### config.mk
export PLATFORM = asap7
export DESIGN_NAME = rr_req_arbiter
export DESIGN_NICKNAME = d
export VERILOG_FILES = /design/src/rtl/rr_req_arbiter.sv
export SDC_FILE = /design/constraint.sdc
export NUM_CORES = 1
export LEC_CHECK = 0
export ABC_CLOCK_PERIOD_IN_PS = 1460
export BUFFER_PORTS_ARGS = -buffer_cell BUFx2_ASAP7_75t_R
export CAP_MARGIN = 10
export CORE_ASPECT_RATIO = 1.2
export CORE_MARGIN = 1.5
export CORE_UTILIZATION = 45
export CORNER = WC
export DETAILED_ROUTE_END_ITERATION = 16
export GPL_ROUTABILITY_DRIVEN = 0
export GPL_TIMING_DRIVEN = 0
export PLACE_DENSITY = 0.71
export SYNTH_ARGS = -nofsm -noshare
export SYNTH_HDL_FRONTEND = slang
export SYNTH_SLANG_ARGS = --single-unit
export TNS_END_PERCENT = 5
### constraint.sdc
# times in ps, capacitances in fF
create_clock -name clk -period 1460 [get_ports clk]
set_clock_uncertainty 5 [all_clocks]
set_input_delay 292 -clock clk [delete_from_list [all_inputs] [get_ports clk]]
set_output_delay 292 -clock clk [all_outputs]
set_load 0.5 [all_outputs]
### src/rtl/rr_req_arbiter.sv
// Eight-way round-robin arbiter: registered one-hot grant, binary grant index, grant hold.
// Optional owner hold limit with forced release is enabled by defining HOLD_TIMEOUT_EN.
module rr_req_arbiter #(
   parameter int unsigned N_REQ    = 8,
   parameter int unsigned MAX_HOLD = 16
) (
   input  logic                     clk,
   input  logic                     rst,
   input  logic [N_REQ-1:0]         req,
   output logic [N_REQ-1:0]         grant,
   output logic [$clog2(N_REQ)-1:0] grant_id,
   output logic                     grant_valid,
   output logic                     preempt
);

   localparam int unsigned IW = $clog2(N_REQ);

`ifdef HOLD_TIMEOUT_EN
   localparam bit TIMEOUT_EN = 1'b1;
`else
   localparam bit TIMEOUT_EN = 1'b0;
`endif

   typedef enum logic {IDLE, OWN} state_t;

   state_t           state, state_n;
   logic [IW-1:0]    ptr, ptr_n;
   logic [7:0]       hold_cnt, hold_cnt_n;
   logic [N_REQ-1:0] grant_n;
   logic [IW-1:0]    grant_id_n;
   logic             grant_valid_n, preempt_n;

   logic [N_REQ-1:0] cand;
   logic             win_found;
   logic [IW-1:0]    win_id;
   logic             take;

   // The owner is always masked out of the candidate set; every path that uses the
   // winner is a re-arbitration that must exclude the current owner.
   always_comb begin
      cand = req;
      if (state == OWN) cand[grant_id] = 1'b0;
   end

   always_comb begin
      win_found = 1'b0;
      win_id    = '0;
      for (int unsigned i = 0; i < N_REQ; i++) begin
         if (!win_found && cand[IW'((32'(ptr) + i) % N_REQ)]) begin
            win_found = 1'b1;
            win_id    = IW'((32'(ptr) + i) % N_REQ);
         end
      end
   end

   always_comb begin
      state_n       = state;
      ptr_n         = ptr;
      hold_cnt_n    = hold_cnt;
      grant_n       = grant;
      grant_id_n    = grant_id;
      grant_valid_n = grant_valid;
      preempt_n     = 1'b0;
      take          = 1'b0;

      case (state)
         IDLE: take = win_found;
         OWN: begin
            if (!req[grant_id]) begin
               if (win_found) begin
                  take = 1'b1;
               end else begin
                  state_n       = IDLE;
                  grant_n       = '0;
                  grant_id_n    = '0;
                  grant_valid_n = 1'b0;
               end
            end else if (TIMEOUT_EN && hold_cnt == 8'(MAX_HOLD - 1)) begin
               if (win_found) begin
                  take      = 1'b1;
                  preempt_n = 1'b1;
               end else begin
                  hold_cnt_n = '0;
               end
            end else if (hold_cnt != '1) begin
               hold_cnt_n = hold_cnt + 8'd1;
            end
         end
         default: state_n = IDLE;
      endcase

      if (take) begin
         state_n         = OWN;
         grant_n         = '0;
         grant_n[win_id] = 1'b1;
         grant_id_n      = win_id;
         grant_valid_n   = 1'b1;
         ptr_n           = (win_id == IW'(N_REQ - 1)) ? '0 : win_id + 1'b1;
         hold_cnt_n      = '0;
      end
   end

   always_ff @(posedge clk) begin
      if (rst) begin
         state       <= IDLE;
         ptr         <= '0;
         hold_cnt    <= '0;
         grant       <= '0;
         grant_id    <= '0;
         grant_valid <= 1'b0;
         preempt     <= 1'b0;
      end else begin
         state       <= state_n;
         ptr         <= ptr_n;
         hold_cnt    <= hold_cnt_n;
         grant       <= grant_n;
         grant_id    <= grant_id_n;
         grant_valid <= grant_valid_n;
         preempt     <= preempt_n;
      end
   end

endmodule

# After elaboration in Yosys (flattened, before gate mapping)
# Index checks and enable logic that the tools add are counted.
totals:
  mem_bits_rw: 0
  rom_bits: 0
  latchBits: 0
  regBits: 16
  output_inout_bits: 13
  mem_count: 0
classes:
  n_eq_ne: 3
  reduce_logical: 18
  shift: 0
  multipliers: 0
  order_cmp: 12
  n_bitwise: 3
  div_mod_pow: 0
  n_mux: 58
  add_sub_neg: 8
ops:
  columns: ["op", "count"]
  rows:
  - ["3-bit by 4-bit less-than comparator with 1-bit output (second input constant)", 10]
  - ["8-bit 2-to-1 mux", 5]
  - ["3-bit 2-to-1 mux", 13]
  - ["1-bit 2-to-1 mux", 28]
  - ["1-bit binary-select mux with 3-bit select", 9]
  - ["3-bit adder (second input constant)", 4]
  - ["1-bit logical AND", 9]
  - ["8-bit AND", 1]
  - ["8-bit NOT", 1]
  - ["1-bit zero test", 7]
  - ["3-bit by 1-bit adder with 3-bit output (second input constant)", 2]
  - ["3-bit by 2-bit adder with 3-bit output (second input constant)", 2]
  - ["1-bit demux with 3-bit select", 2]
  - ["3-bit by 1-bit greater-or-equal comparator with 1-bit output (second input constant)", 2]
  - ["3-bit equality test (second input constant)", 1]
  - ["3-bit AND reduction", 1]
  - ["2-bit by 1-bit inequality test with 1-bit output (second input constant)", 1]
  - ["2-bit inequality test (second input constant)", 1]
  - ["1-bit case mux with 2 select lines", 1]
  - ["2-bit nonzero test", 1]
  - ["1-bit NOT", 1]

# Depth between registers and ports, before layout
# Gate-level depths: netlist (run 1).
logic_depth:
  depth_word: 36
  depth_mapped: 13
  depth_no_buf: 10

# Worst setup path after synthesis (run 1)
# OpenSTA, ideal clock, no wires.
synth_timing:
  path_kind: "in2reg"
  from: "in req[6]"
  to: "reg grant[3]"
  slack_ps: 593.4
  setup_time_ps: 29.8
  cell_stages: 12
  n_path_buf: 2
  arrival_time_ps: 831.7
  cell_sequence: "AND2x2 -> OA31x2 -> OR2x2 -> BUFx3 -> AO32x1 -> OR4x1 -> OR5x1 -> AO32x1 -> BUFx6f -> OR2x2 -> OA33x2 -> NOR2x2"
synth_between:
  elab_chain_len: 31
  word_cells_on_any_way: 63
  cone_classes: "2 x order compare; 2 x eq/ne; 41 x mux; 1 x bitwise; 17 x reduce/logical"
synth_lines:
  columns: ["item", "line", "source"]
  rows:
  - ["from (decl)", "9", "input logic [N_REQ-1:0] req,"]
  - ["8-bit AND (no line)", null, null]
  - ["8-bit 2-to-1 mux", "42", "if (state == OWN) cand[grant_id] = 1'b0;"]
  - ["1-bit binary-select mux with 3-bit select", "49", "if (!win_found && cand[IW'((32'(ptr) + i) % N_REQ)]) begin"]
  - ["1-bit 2-to-1 mux (not written as such)", "49", null]
  - ["1-bit 2-to-1 mux", "49", null]
  - ["1-bit zero test", "49", null]
  - ["1-bit logical AND", "49", null]
  - ["1-bit 2-to-1 mux", "49", null]
  - ["[... 15 more ...]", null, null]
  - ["1-bit zero test", "49", null]
  - ["1-bit logical AND", "49", null]
  - ["3-bit 2-to-1 mux / 1-bit 2-to-1 mux (equally long branches)", "49", null]
  - ["3-bit by 4-bit less-than comparator with 1-bit output (not written as such), or another cell as far along", "95", "grant_n[win_id] = 1'b1;"]
  - ["1-bit logical AND (not written as such) / 1-bit 2-to-1 mux (equally long branches)", "95, 69", null]
  - ["1-bit 2-to-1 mux (not written as such) / 1-bit case mux with 2 select lines (equally long branches)", "95, 66", null]
  - ["1-bit demux with 3-bit select, or another cell as far along", "95", null]
  - ["8-bit 2-to-1 mux / 3-bit AND reduction (equally long branches)", null, null]
  - ["to (signal assigned)", "116", "grant <= grant_n;"]
  - ["to (decl)", "10", "output logic [N_REQ-1:0] grant,"]
# Parallel ways exist; a longest one is shown, timed or not. The select of a mux whose other input is x is not followed.
# A chain may end at the register's enable or synchronous reset.

# Worst setup path after layout (run 1)
layout_timing:
  from: "in req[6]"
  to: "reg grant[7]"
# Same word-level chain as after synthesis.

==> impl_metrics.env, run 1 <==
export IMPL_status="complete, no violations"
export IMPL_ys_seq_elements=16
export IMPL_finalInstanceArea_um2=34.6
export IMPL_rows=33
export IMPL_synthFlopType="DFFHQNx1"
export IMPL_cts_buffers=3
export IMPL_synth_area_leaders="DFFHQNx1 15%, AND2x2 7.1%, AO32x1 6.0%"
export IMPL_syn_area_um2=30.9
export IMPL_post_cts_setup_buffers=0
export IMPL_critical_path_startpoint_type="input pin"
export IMPL_numPortBuffers=20
export IMPL_tns_ps=0
export IMPL_fin_crit_ps=864
export IMPL_path_class="input pin to flip-flop"
export IMPL_viasPerCell=7.40
export IMPL_m3_length_um=357
export IMPL_fill_cells=377
export IMPL_post_route_period_util=0.592
export IMPL_multi_input_area_um2=22.8
export IMPL_netlist_top_cells_count="25 x AND2x2, 18 x INVx1, 16 x AO32x1, 16 x DFFHQNx1, 15 x OA21x2"
export IMPL_syn_area_per_cell_um2=0.120
export IMPL_yosysSeqAreaShare=0.151
export IMPL_endpoint_kind="flip-flop"
export IMPL_hpwlAfterDp_um=543
export IMPL_p_seq_frac=0.123
export IMPL_wl_m2_um=256
export IMPL_drt_iter0_drc=68
export IMPL_worstPathArrival_ps=902
export IMPL_drive_gt1_frac=0.466
export IMPL_worst_path_max_fanout=8
export IMPL_power_density_nw_per_um2=4400
export IMPL_rsz0062_at_grt="no"
export IMPL_routed_wl_um=680
export IMPL_required_ps=1498
export IMPL_maxCapViolCount=0
export IMPL_drv_slew=0
export IMPL_clk_path_buf_depth=2
export IMPL_max_freq_mhz=1160
export IMPL_drc=0
export IMPL_overflow=0
export IMPL_final_nets=292
export IMPL_synth_most_common_cell="AND2x2"
export IMPL_ff2ff_setup_slack_ps=661
export IMPL_routedWlPerCell_um=1.96
export IMPL_clock_sinks=16
export IMPL_die_width_um=10.6
export IMPL_synth_top_area_cell="DFFHQNx1"
export IMPL_syn2layout_area_growth_pct=12.1
export IMPL_swShare=0.467
export IMPL_grt_max_degree=11
export IMPL_die_h_um=12.1
export IMPL_wl_m4_um=42
export IMPL_power_leakage_nw=390
export IMPL_synth_cell_types=48
export IMPL_ir_worst_vdd_uv=993
export IMPL_num_io_pins=23
export IMPL_post_dp_cell_area_um2=34.2
export IMPL_hold_class="flip-flop to flip-flop"
export IMPL_clock_latency_ps=64
export IMPL_num_antenna_cells=0
export IMPL_design_core_area_um2=66.9
export IMPL_cts_hold_buf=0
export IMPL_power_switching_w=0.0000710
export IMPL_vias=2569
export IMPL_synth_top_area_frac=0.151
export IMPL_track_usage=0.0628
export IMPL_synth_fp_nets=267
export IMPL_async_flop_share=0
export IMPL_fin_util=0.517
export IMPL_clkTransAtPathRegs_ps=46
export IMPL_grt_pass1_wl_mm=1.09
export IMPL_initial_utilization=0.461
export IMPL_cts_tree="done"
export IMPL_dr_pass1_iters=3
export IMPL_p_comb_frac=0.838
export IMPL_cts_resized=0
export IMPL_relSlewSlack=0.675
export IMPL_htree_levels=1
export IMPL_synthCells=257
export IMPL_finalPower_w=0.000152
export IMPL_hold_viol=0
export IMPL_cts_root_buf="BUFx2"
export IMPL_tightest_slew_ps=104
export IMPL_grt_pass1_vias=2362
export IMPL_internal_power_w=0.0000806
export IMPL_yosys_warnings=1
export IMPL_clockPowerShare=0.039
export IMPL_setup_viol=0
export IMPL_die_area_um2=127
export IMPL_drtAntennaViolNets=0
export IMPL_regArea_um2=4.67
==> state kept, by name, indices dropped and copies added (netlist names) <==
signal / flops
grant_valid: 1
state: 1
ptr: 3
grant: 8
grant_id: 3
==> worst max-delay path, cell delays in order <==
cell,delay [ps]
BUFx2,29
AND2x2,31
OA31x2,46
OR2x2,37
BUFx3,38
AO32x1,60
OR4x1,71
OR5x1,73
AO32x1,58
BUFx6f,37
OR2x2,43
OA33x2,69
NOR2x2,15
==> area by class of cell <==
type / count / share of cell area
plain buffers: 22 / 0.0658
clock buffers: 4 / 0.00970
inverters: 21 / 0.0308
multi-input cells: 197 / 0.660
flip-flops and latches: 16 / 0.135
well taps: 66 / 0.0557
tie cells: 1 / 0.00127
repair buffers: 20 / 0.0422
==> placed cells by master (no fill, tap or decap), types with 10 or more instances in the layout <==
cell type and n:
DFFHQNx1 16, OA21x2 15, NOR2x1 12, AND2x2 25
OR2x2 10, INVx1 18, AO32x1 16, BUFx2 32
AO221x1 11, NAND2x1 13
==> per-layer routing <==
| layer | track usage | share of wire |
|---|---|---|
| M2 | 0.136 | 0.38 |
| M7 | 0 | 0 |
| M3 | 0.138 | 0.53 |
| M5 | 0.0179 | 0.035 |
| M4 | 0.00860 | 0.062 |
| M6 | 0 | 0 |
==> metrics by stage <==
stage | setup WS (ps) | hold WS [ps] | instances
2_1_floorplan | 593 | 89.1 | 257
3_3_place_gp | 532 | 92.8 | 343
3_5_place_dp | 532 | 92.6 | 343
4_1_cts | 604 | 92.9 | 347
5_1_grt | 592 | 97.1 | 347
6_report | 596 | 91.8 | 347
==> worst paths after layout <==
kind                               start        to  depth (start not counted)
worst max-delay path              req[6]  grant[7]                         13
worst min-delay path            grant[6]  grant[6]                          2
worst max register to register     state  grant[3]                         12
worst min register to register  grant[6]  grant[6]                          2
==> power groups by stage <==
stage	Combinational (W)	Sequential [W]	Clock [W]
2_1_floorplan	0.000112	0.0000190	0
3_3_place_gp	0.000126	0.0000192	0
3_5_place_dp	0.000126	0.0000193	0
4_1_cts	0.000127	0.0000188	0.00000597
5_1_grt	0.000133	0.0000190	0.00000629
6_report	0.000127	0.0000188	0.00000588
==> logic make-up (layout without fill, tap and decap cells) <==
logic type                after synthesis  after routing  share of synthesized area
buffers and inverters                  43             67                      0.108
other                                   1              1                    0.00142
DFF                                    16             16                      0.151
xor gates and xnor gates                3              3                     0.0156
AOI/OAI and AO/OA                      96             96                      0.429
and+or+nand+nor                        98             98                      0.295
(Power assumes the default switching activity.)
==> inputs of run 2 (changes only) <==
--- a/config.mk
+++ b/config.mk
@@ -5,7 +5,7 @@
 export SDC_FILE = /design/constraint.sdc
 export NUM_CORES = 1
 export LEC_CHECK = 0
-export ABC_CLOCK_PERIOD_IN_PS = 1460
+export ABC_CLOCK_PERIOD_IN_PS = 790
 export BUFFER_PORTS_ARGS = -buffer_cell BUFx2_ASAP7_75t_R
 export CAP_MARGIN = 10
 export CORE_ASPECT_RATIO = 1.2
@@ -15,7 +15,7 @@
 export DETAILED_ROUTE_END_ITERATION = 16
 export GPL_ROUTABILITY_DRIVEN = 0
 export GPL_TIMING_DRIVEN = 0
-export PLACE_DENSITY = 0.71
+export PLACE_DENSITY = 0.74
 export SYNTH_ARGS = -nofsm -noshare
 export SYNTH_HDL_FRONTEND = slang
 export SYNTH_SLANG_ARGS = --single-unit
==> constraint.sdc (replaced) <==
# times in ps, capacitances in fF
create_clock -name clk -period 790 [get_ports clk]
set_clock_uncertainty 5 [all_clocks]
set_input_delay 158 -clock clk [delete_from_list [all_inputs] [get_ports clk]]
set_output_delay 158 -clock clk [all_outputs]
set_load 0.5 [all_outputs]
==> impl_metrics.env, run 2 (synthesis results as in run 1) <==
export IMPL_p_comb_frac=0.840
export IMPL_wl_m4_um=53
export IMPL_swShare=0.463
export IMPL_clk_path_buf_depth=2
export IMPL_power_density_nw_per_um2=8050
export IMPL_drv_slew=0
export IMPL_die_width_um=10.6
export IMPL_worst_path_max_fanout=8
export IMPL_ir_worst_vdd_uv=2040
export IMPL_status="complete, no violations"
export IMPL_drtAntennaViolNets=0
export IMPL_tns_ps=0
export IMPL_post_route_period_util=0.980
export IMPL_grt_pass1_wl_mm=1.06
export IMPL_fin_crit_ps=775
export IMPL_p_seq_frac=0.122
export IMPL_grt_max_degree=11
export IMPL_hold_class="flip-flop to flip-flop"
export IMPL_m3_length_um=350
export IMPL_setup_viol=0
export IMPL_viasPerCell=7.48
export IMPL_maxCapViolCount=0
export IMPL_required_ps=829
export IMPL_endpoint_kind="flip-flop"
export IMPL_cp_common_cell="AO32x1"
export IMPL_cp_num_buf_inv=2
export IMPL_tightest_slew_ps=103
export IMPL_rsz0062_at_grt="no"
export IMPL_power_switching_w=0.000131
export IMPL_multi_input_area_um2=22.8
export IMPL_internal_power_w=0.000151
export IMPL_hold_viol=0
export IMPL_die_area_um2=127
export IMPL_syn2layout_area_growth_pct=13.5
export IMPL_post_cts_setup_buffers=0
export IMPL_top_layer_used="M5"
export IMPL_num_antenna_cells=0
export IMPL_rows=33
export IMPL_cts_hold_buf=0
export IMPL_cts_root_buf="BUFx2"
export IMPL_layout_common_cells="38 x BUFx2, 25 x AND2x2, 18 x INVx1"
export IMPL_drive_gt1_frac=0.477
export IMPL_largest_register="grant"
export IMPL_fill_cells=363
export IMPL_routedWlPerCell_um=1.87
export IMPL_die_h_um=12.1
export IMPL_design_core_area_um2=66.9
export IMPL_drc=0
export IMPL_fin_ws_ps=15.5
export IMPL_fin_hold_ws_ps=93.3
export IMPL_num_io_pins=23
export IMPL_overflow=0
export IMPL_vias=2640
export IMPL_grt_pass1_vias=2293
export IMPL_path_class="flip-flop to flip-flop"
export IMPL_final_nets=298
export IMPL_cts_buffers=3
export IMPL_clock_sinks=16
export IMPL_clkTransAtPathRegs_ps=44
export IMPL_cpPeakStageDelay_ps=116
export IMPL_worstPathArrival_ps=814
export IMPL_routed_wl_um=660
export IMPL_initial_utilization=0.461
export IMPL_wl_m2_um=231
export IMPL_layoutNonFillerInstCount=353
export IMPL_drt_iter0_drc=56
export IMPL_critical_path_startpoint_type="flip-flop"
export IMPL_dr_pass1_iters=4
export IMPL_layout_commonest_cell="BUFx2"
export IMPL_hpwlAfterDp_um=529
export IMPL_numPortBuffers=20
export IMPL_max_freq_mhz=1290
export IMPL_track_usage=0.0610
export IMPL_htree_levels=1
export IMPL_largestRegisters="grant x8, grant_id x3, ptr x3"
export IMPL_cts_tree="done"
export IMPL_clockPowerShare=0.038
export IMPL_regArea_um2=4.67
export IMPL_largest_reg_flops=8
export IMPL_crit_family="simple AND/OR/NAND/NOR gates"
export IMPL_crit_slowest_cell="DFFHQNx1"
export IMPL_relSlewSlack=0.678
export IMPL_power_leakage_nw=398
export IMPL_dp_cells=343
export IMPL_path_cells="OR2x2 -> OR3x2 -> AO32x1 -> BUFx4f -> AO32x1 -> OR4x1 -> OR5x1 -> AO32x1 -> BUFx6f -> OR2x2 -> OA33x2 -> NOR2x2"
export IMPL_cts_resized=0
export IMPL_place_ws_ps=-2.81
export IMPL_clock_latency_ps=64
-- run 2: power groups by stage --
stage	sequential [W]	combinational (W)	clock, W
2_1_floorplan	0.0000351	0.000206	0
3_3_place_gp	0.0000355	0.000232	0
3_5_place_dp	0.0000355	0.000233	0
4_1_cts	0.0000347	0.000233	0.0000109
5_1_grt	0.0000347	0.000247	0.0000116
6_report	0.0000344	0.000237	0.0000107
-- run 2: worst reg2reg max path: stages (launching register included) --
cell and delay, ps:
DFFHQNx1 116, OR2x2 58, OR3x2 66, AO32x1 54, BUFx4f 38, AO32x1 58, OR4x1 70, OR5x1 73
AO32x1 55, BUFx6f 35, OR2x2 44, OA33x2 69, NOR2x2 16
-- run 2: area by class of cell --
type / instances / area share
Buffer: 22 / 0.0650
Clock buffer: 4 / 0.00958
Tap cell: 66 / 0.0550
Multi-Input combinational cell: 197 / 0.651
Timing Repair Buffer: 26 / 0.0541
Sequential cell: 16 / 0.133
Tie cell: 1 / 0.00125
Inverter: 21 / 0.0304
-- run 2: worst paths after layout --
kind,depth (start not counted),slack (ps),endpoint,startpoint
hold reg to reg,2,93,grant[6],grant[6]
hold / removal,2,93,grant[6],grant[6]
setup reg to reg,12,15,grant[3],grant_id[0]
setup / recovery,12,15,grant[3],grant_id[0]
-- run 2: through the flow --
step | power (W) | area (um2) | util
detailed placement | 0.000268 | 34.2 | 0.512
global route | 0.000293 | 35.0 | 0.523
CTS | 0.000279 | 34.6 | 0.517
finish | 0.000282 | 35.0 | 0.523
global placement | 0.000268 | 34.2 | 0.512
floorplan | 0.000241 | 30.9 | -
-- run 2: layer usage --
layer | global-route usage | vias to the layer above
M7 | 0 | -
M6 | 0 | 0
M5 | 0.0176 | 0
M4 | 0.00988 | 24
M3 | 0.132 | 161
M2 | 0.133 | 1414
M1 | - | 1041
==> inputs of run 3 (changes only) <==
--- a/config.mk
+++ b/config.mk
@@ -5,17 +5,17 @@
 export SDC_FILE = /design/constraint.sdc
 export NUM_CORES = 1
 export LEC_CHECK = 0
-export ABC_CLOCK_PERIOD_IN_PS = 790
+export ABC_CLOCK_PERIOD_IN_PS = 990
 export BUFFER_PORTS_ARGS = -buffer_cell BUFx2_ASAP7_75t_R
 export CAP_MARGIN = 10
 export CORE_ASPECT_RATIO = 1.2
 export CORE_MARGIN = 1.5
-export CORE_UTILIZATION = 45
+export CORE_UTILIZATION = 40
 export CORNER = WC
 export DETAILED_ROUTE_END_ITERATION = 16
 export GPL_ROUTABILITY_DRIVEN = 0
 export GPL_TIMING_DRIVEN = 0
-export PLACE_DENSITY = 0.74
+export PLACE_DENSITY = 0.66
 export SYNTH_ARGS = -nofsm -noshare
 export SYNTH_HDL_FRONTEND = slang
 export SYNTH_SLANG_ARGS = --single-unit
==> constraint.sdc (replaced) <==
# times in ps, capacitances in fF
create_clock -name clk -period 990 [get_ports clk]
set_clock_uncertainty 5 [all_clocks]
set_input_delay 198 -clock clk [delete_from_list [all_inputs] [get_ports clk]]
set_output_delay 198 -clock clk [all_outputs]
set_load 0.5 [all_outputs]
==> impl_metrics.env, run 3 (synthesis results as in run 1) <==
export IMPL_status="complete, no violations"
export IMPL_routedWlPerCell_um=1.97
export IMPL_track_usage=0.0581
export IMPL_num_io_pins=23
export IMPL_clk_path_buf_depth=2
export IMPL_drive_gt1_frac=0.466
export IMPL_use_m2=0.123
export IMPL_maxCapViolCount=0
export IMPL_rsz0062_at_grt="no"
export IMPL_use_m3=0.132
export IMPL_largestRegisters="grant x8, grant_id x3, ptr x3"
export IMPL_vias=2601
export IMPL_cp_num_buf_inv=2
export IMPL_ir_worst_vdd_uv=1250
export IMPL_viasPerCell=7.41
export IMPL_tns_ps=0
export IMPL_critical_path_startpoint_type="flip-flop"
export IMPL_fin_hold_ws_ps=93.5
export IMPL_clock_latency_ps=65
export IMPL_p_seq_frac=0.123
export IMPL_post_route_period_util=0.804
export IMPL_die_width_um=11.0
export IMPL_worstPathArrival_ps=837
export IMPL_cts_resized=0
export IMPL_grt_pass1_wl_mm=1.11
export IMPL_largest_register="grant"
export IMPL_num_antenna_cells=0
export IMPL_grt_max_degree=11
export IMPL_cpPeakStageDelay_ps=121
export IMPL_cp_common_cell="AO32x1"
export IMPL_ff2ff_path_depth=12
export IMPL_clock_sinks=16
export IMPL_post_cts_setup_buffers=0
export IMPL_cts_tree="done"
export IMPL_worst_path_max_fanout=8
export IMPL_path_cells="OR2x2 -> OR3x2 -> AO32x1 -> BUFx3 -> AO32x1 -> OR4x1 -> OR5x1 -> AO32x1 -> BUFx6f -> OR2x2 -> OA33x2 -> NOR2x2"
export IMPL_cp_depth=12
export IMPL_drv_slew=0
export IMPL_required_ps=1031
export IMPL_drt_iter0_drc=67
export IMPL_dr_pass1_iters=4
export IMPL_drtAntennaViolNets=0
export IMPL_die_area_um2=139
export IMPL_hold_viol=0
export IMPL_power_switching_w=0.000105
export IMPL_clockPowerShare=0.039
export IMPL_final_nets=292
export IMPL_fin_ws_ps=194
export IMPL_grt_busiest_layer="M3"
export IMPL_internal_power_w=0.000119
export IMPL_path_class="flip-flop to flip-flop"
export IMPL_tightest_slew_ps=100
export IMPL_numPortBuffers=20
export IMPL_hold_class="flip-flop to flip-flop"
export IMPL_min_delay_start="grant[6]"
export IMPL_cts_hold_buf=0
export IMPL_layout_commonest_cell="BUFx2"
export IMPL_htree_levels=1
export IMPL_rows=35
export IMPL_power_leakage_nw=390
export IMPL_grt_pass1_vias=2332
export IMPL_max_freq_mhz=1260
export IMPL_design_core_area_um2=75.5
export IMPL_die_h_um=12.6
export IMPL_cts_buffers=3
export IMPL_cts_root_buf="BUFx2"
export IMPL_crit_family="simple AND/OR/NAND/NOR gates"
export IMPL_setup_viol=0
export IMPL_routed_wl_um=691
export IMPL_r2r_start="state"
export IMPL_initial_utilization=0.408
export IMPL_endpoint_kind="flip-flop"
export IMPL_largest_reg_flops=8
export IMPL_finalPower_w=0.000224
export IMPL_swShare=0.468
export IMPL_p_comb_frac=0.837
export IMPL_whs_path_depth=2
export IMPL_critPathLaunch="state"
export IMPL_ff2ff_setup_slack_ps=194
export IMPL_power_density_nw_per_um2=6460
export IMPL_layout_common_cells="32 x BUFx2, 25 x AND2x2, 18 x INVx1"
export IMPL_relSlewSlack=0.687
export IMPL_fin_crit_ps=796
export IMPL_min_to="grant[6]"
export IMPL_globalRoutem4Util=0.00832
export IMPL_syn2layout_area_growth_pct=12.4
export IMPL_crit_slowest_cell="DFFHQNx1"
export IMPL_drc=0
export IMPL_hpwlAfterDp_um=550
export IMPL_overflow=0
export IMPL_place_ws_ps=157
export IMPL_r2r_end="grant[3]"
export IMPL_clkTransAtPathRegs_ps=47
run 3: cell types whose count changed in the layout (fill, tap and decap cells not counted):
| cell | delta |
|---|---|
| BUFx2 | -6 |
run 3: per-layer routing:
metal | routed length [um] | part of all wire | vias to the layer above
M4 | 50 | 0.072 | 22
M6 | 0 | 0 | 0
M1 | - | - | 1029
M5 | 19 | 0.027 | 0
M7 | 0 | 0 | -
M3 | 373 | 0.54 | 155
M2 | 248 | 0.36 | 1395
run 3: area by class of cell:
class / instances / area (um2)
Buffer: 22 / 2.27
Multi-Input combinational cell: 197 / 22.8
Timing Repair Buffer: 20 / 1.46
Inverter: 21 / 1.06
Clock buffer: 4 / 0.335
Fill cell: 401 / 40.8
Sequential cell: 16 / 4.67
Tie cell: 1 / 0.0437
Tap cell: 70 / 2.04
run 3: through the flow:
stage,area [um2],utilization,instances
floorplan,30.9,-,257
global placement,34.4,0.455,347
detailed placement,34.4,0.455,347
finish,34.7,0.459,351
CTS,34.7,0.459,351
global route,34.7,0.459,351
run 3: worst reg2reg max path: stages (launching register included):
cell      delay (ps)
DFFHQNx1         121
OR2x2             60
OR3x2             67
AO32x1            52
BUFx3             37
AO32x1            68
OR4x1             73
OR5x1             73
AO32x1            57
BUFx6f            36
OR2x2             43
OA33x2            69
NOR2x2            16
run 3: how the worst max path moves through the flow:
stage	end
5_1_grt	grant[3]
3_5_place_dp	grant[7]
4_1_cts	grant[3]
6_report	grant[3]
2_1_floorplan	grant[3]
3_3_place_gp	grant[7]
run 3: power groups by stage:
stage	Sequential (W)	Combinational (W)	Clock, W
finish	0.0000277	0.000188	0.00000883
global route	0.0000280	0.000196	0.00000924
CTS	0.0000277	0.000187	0.00000881
detailed placement	0.0000284	0.000186	0
global placement	0.0000283	0.000186	0
floorplan	0.0000280	0.000164	0
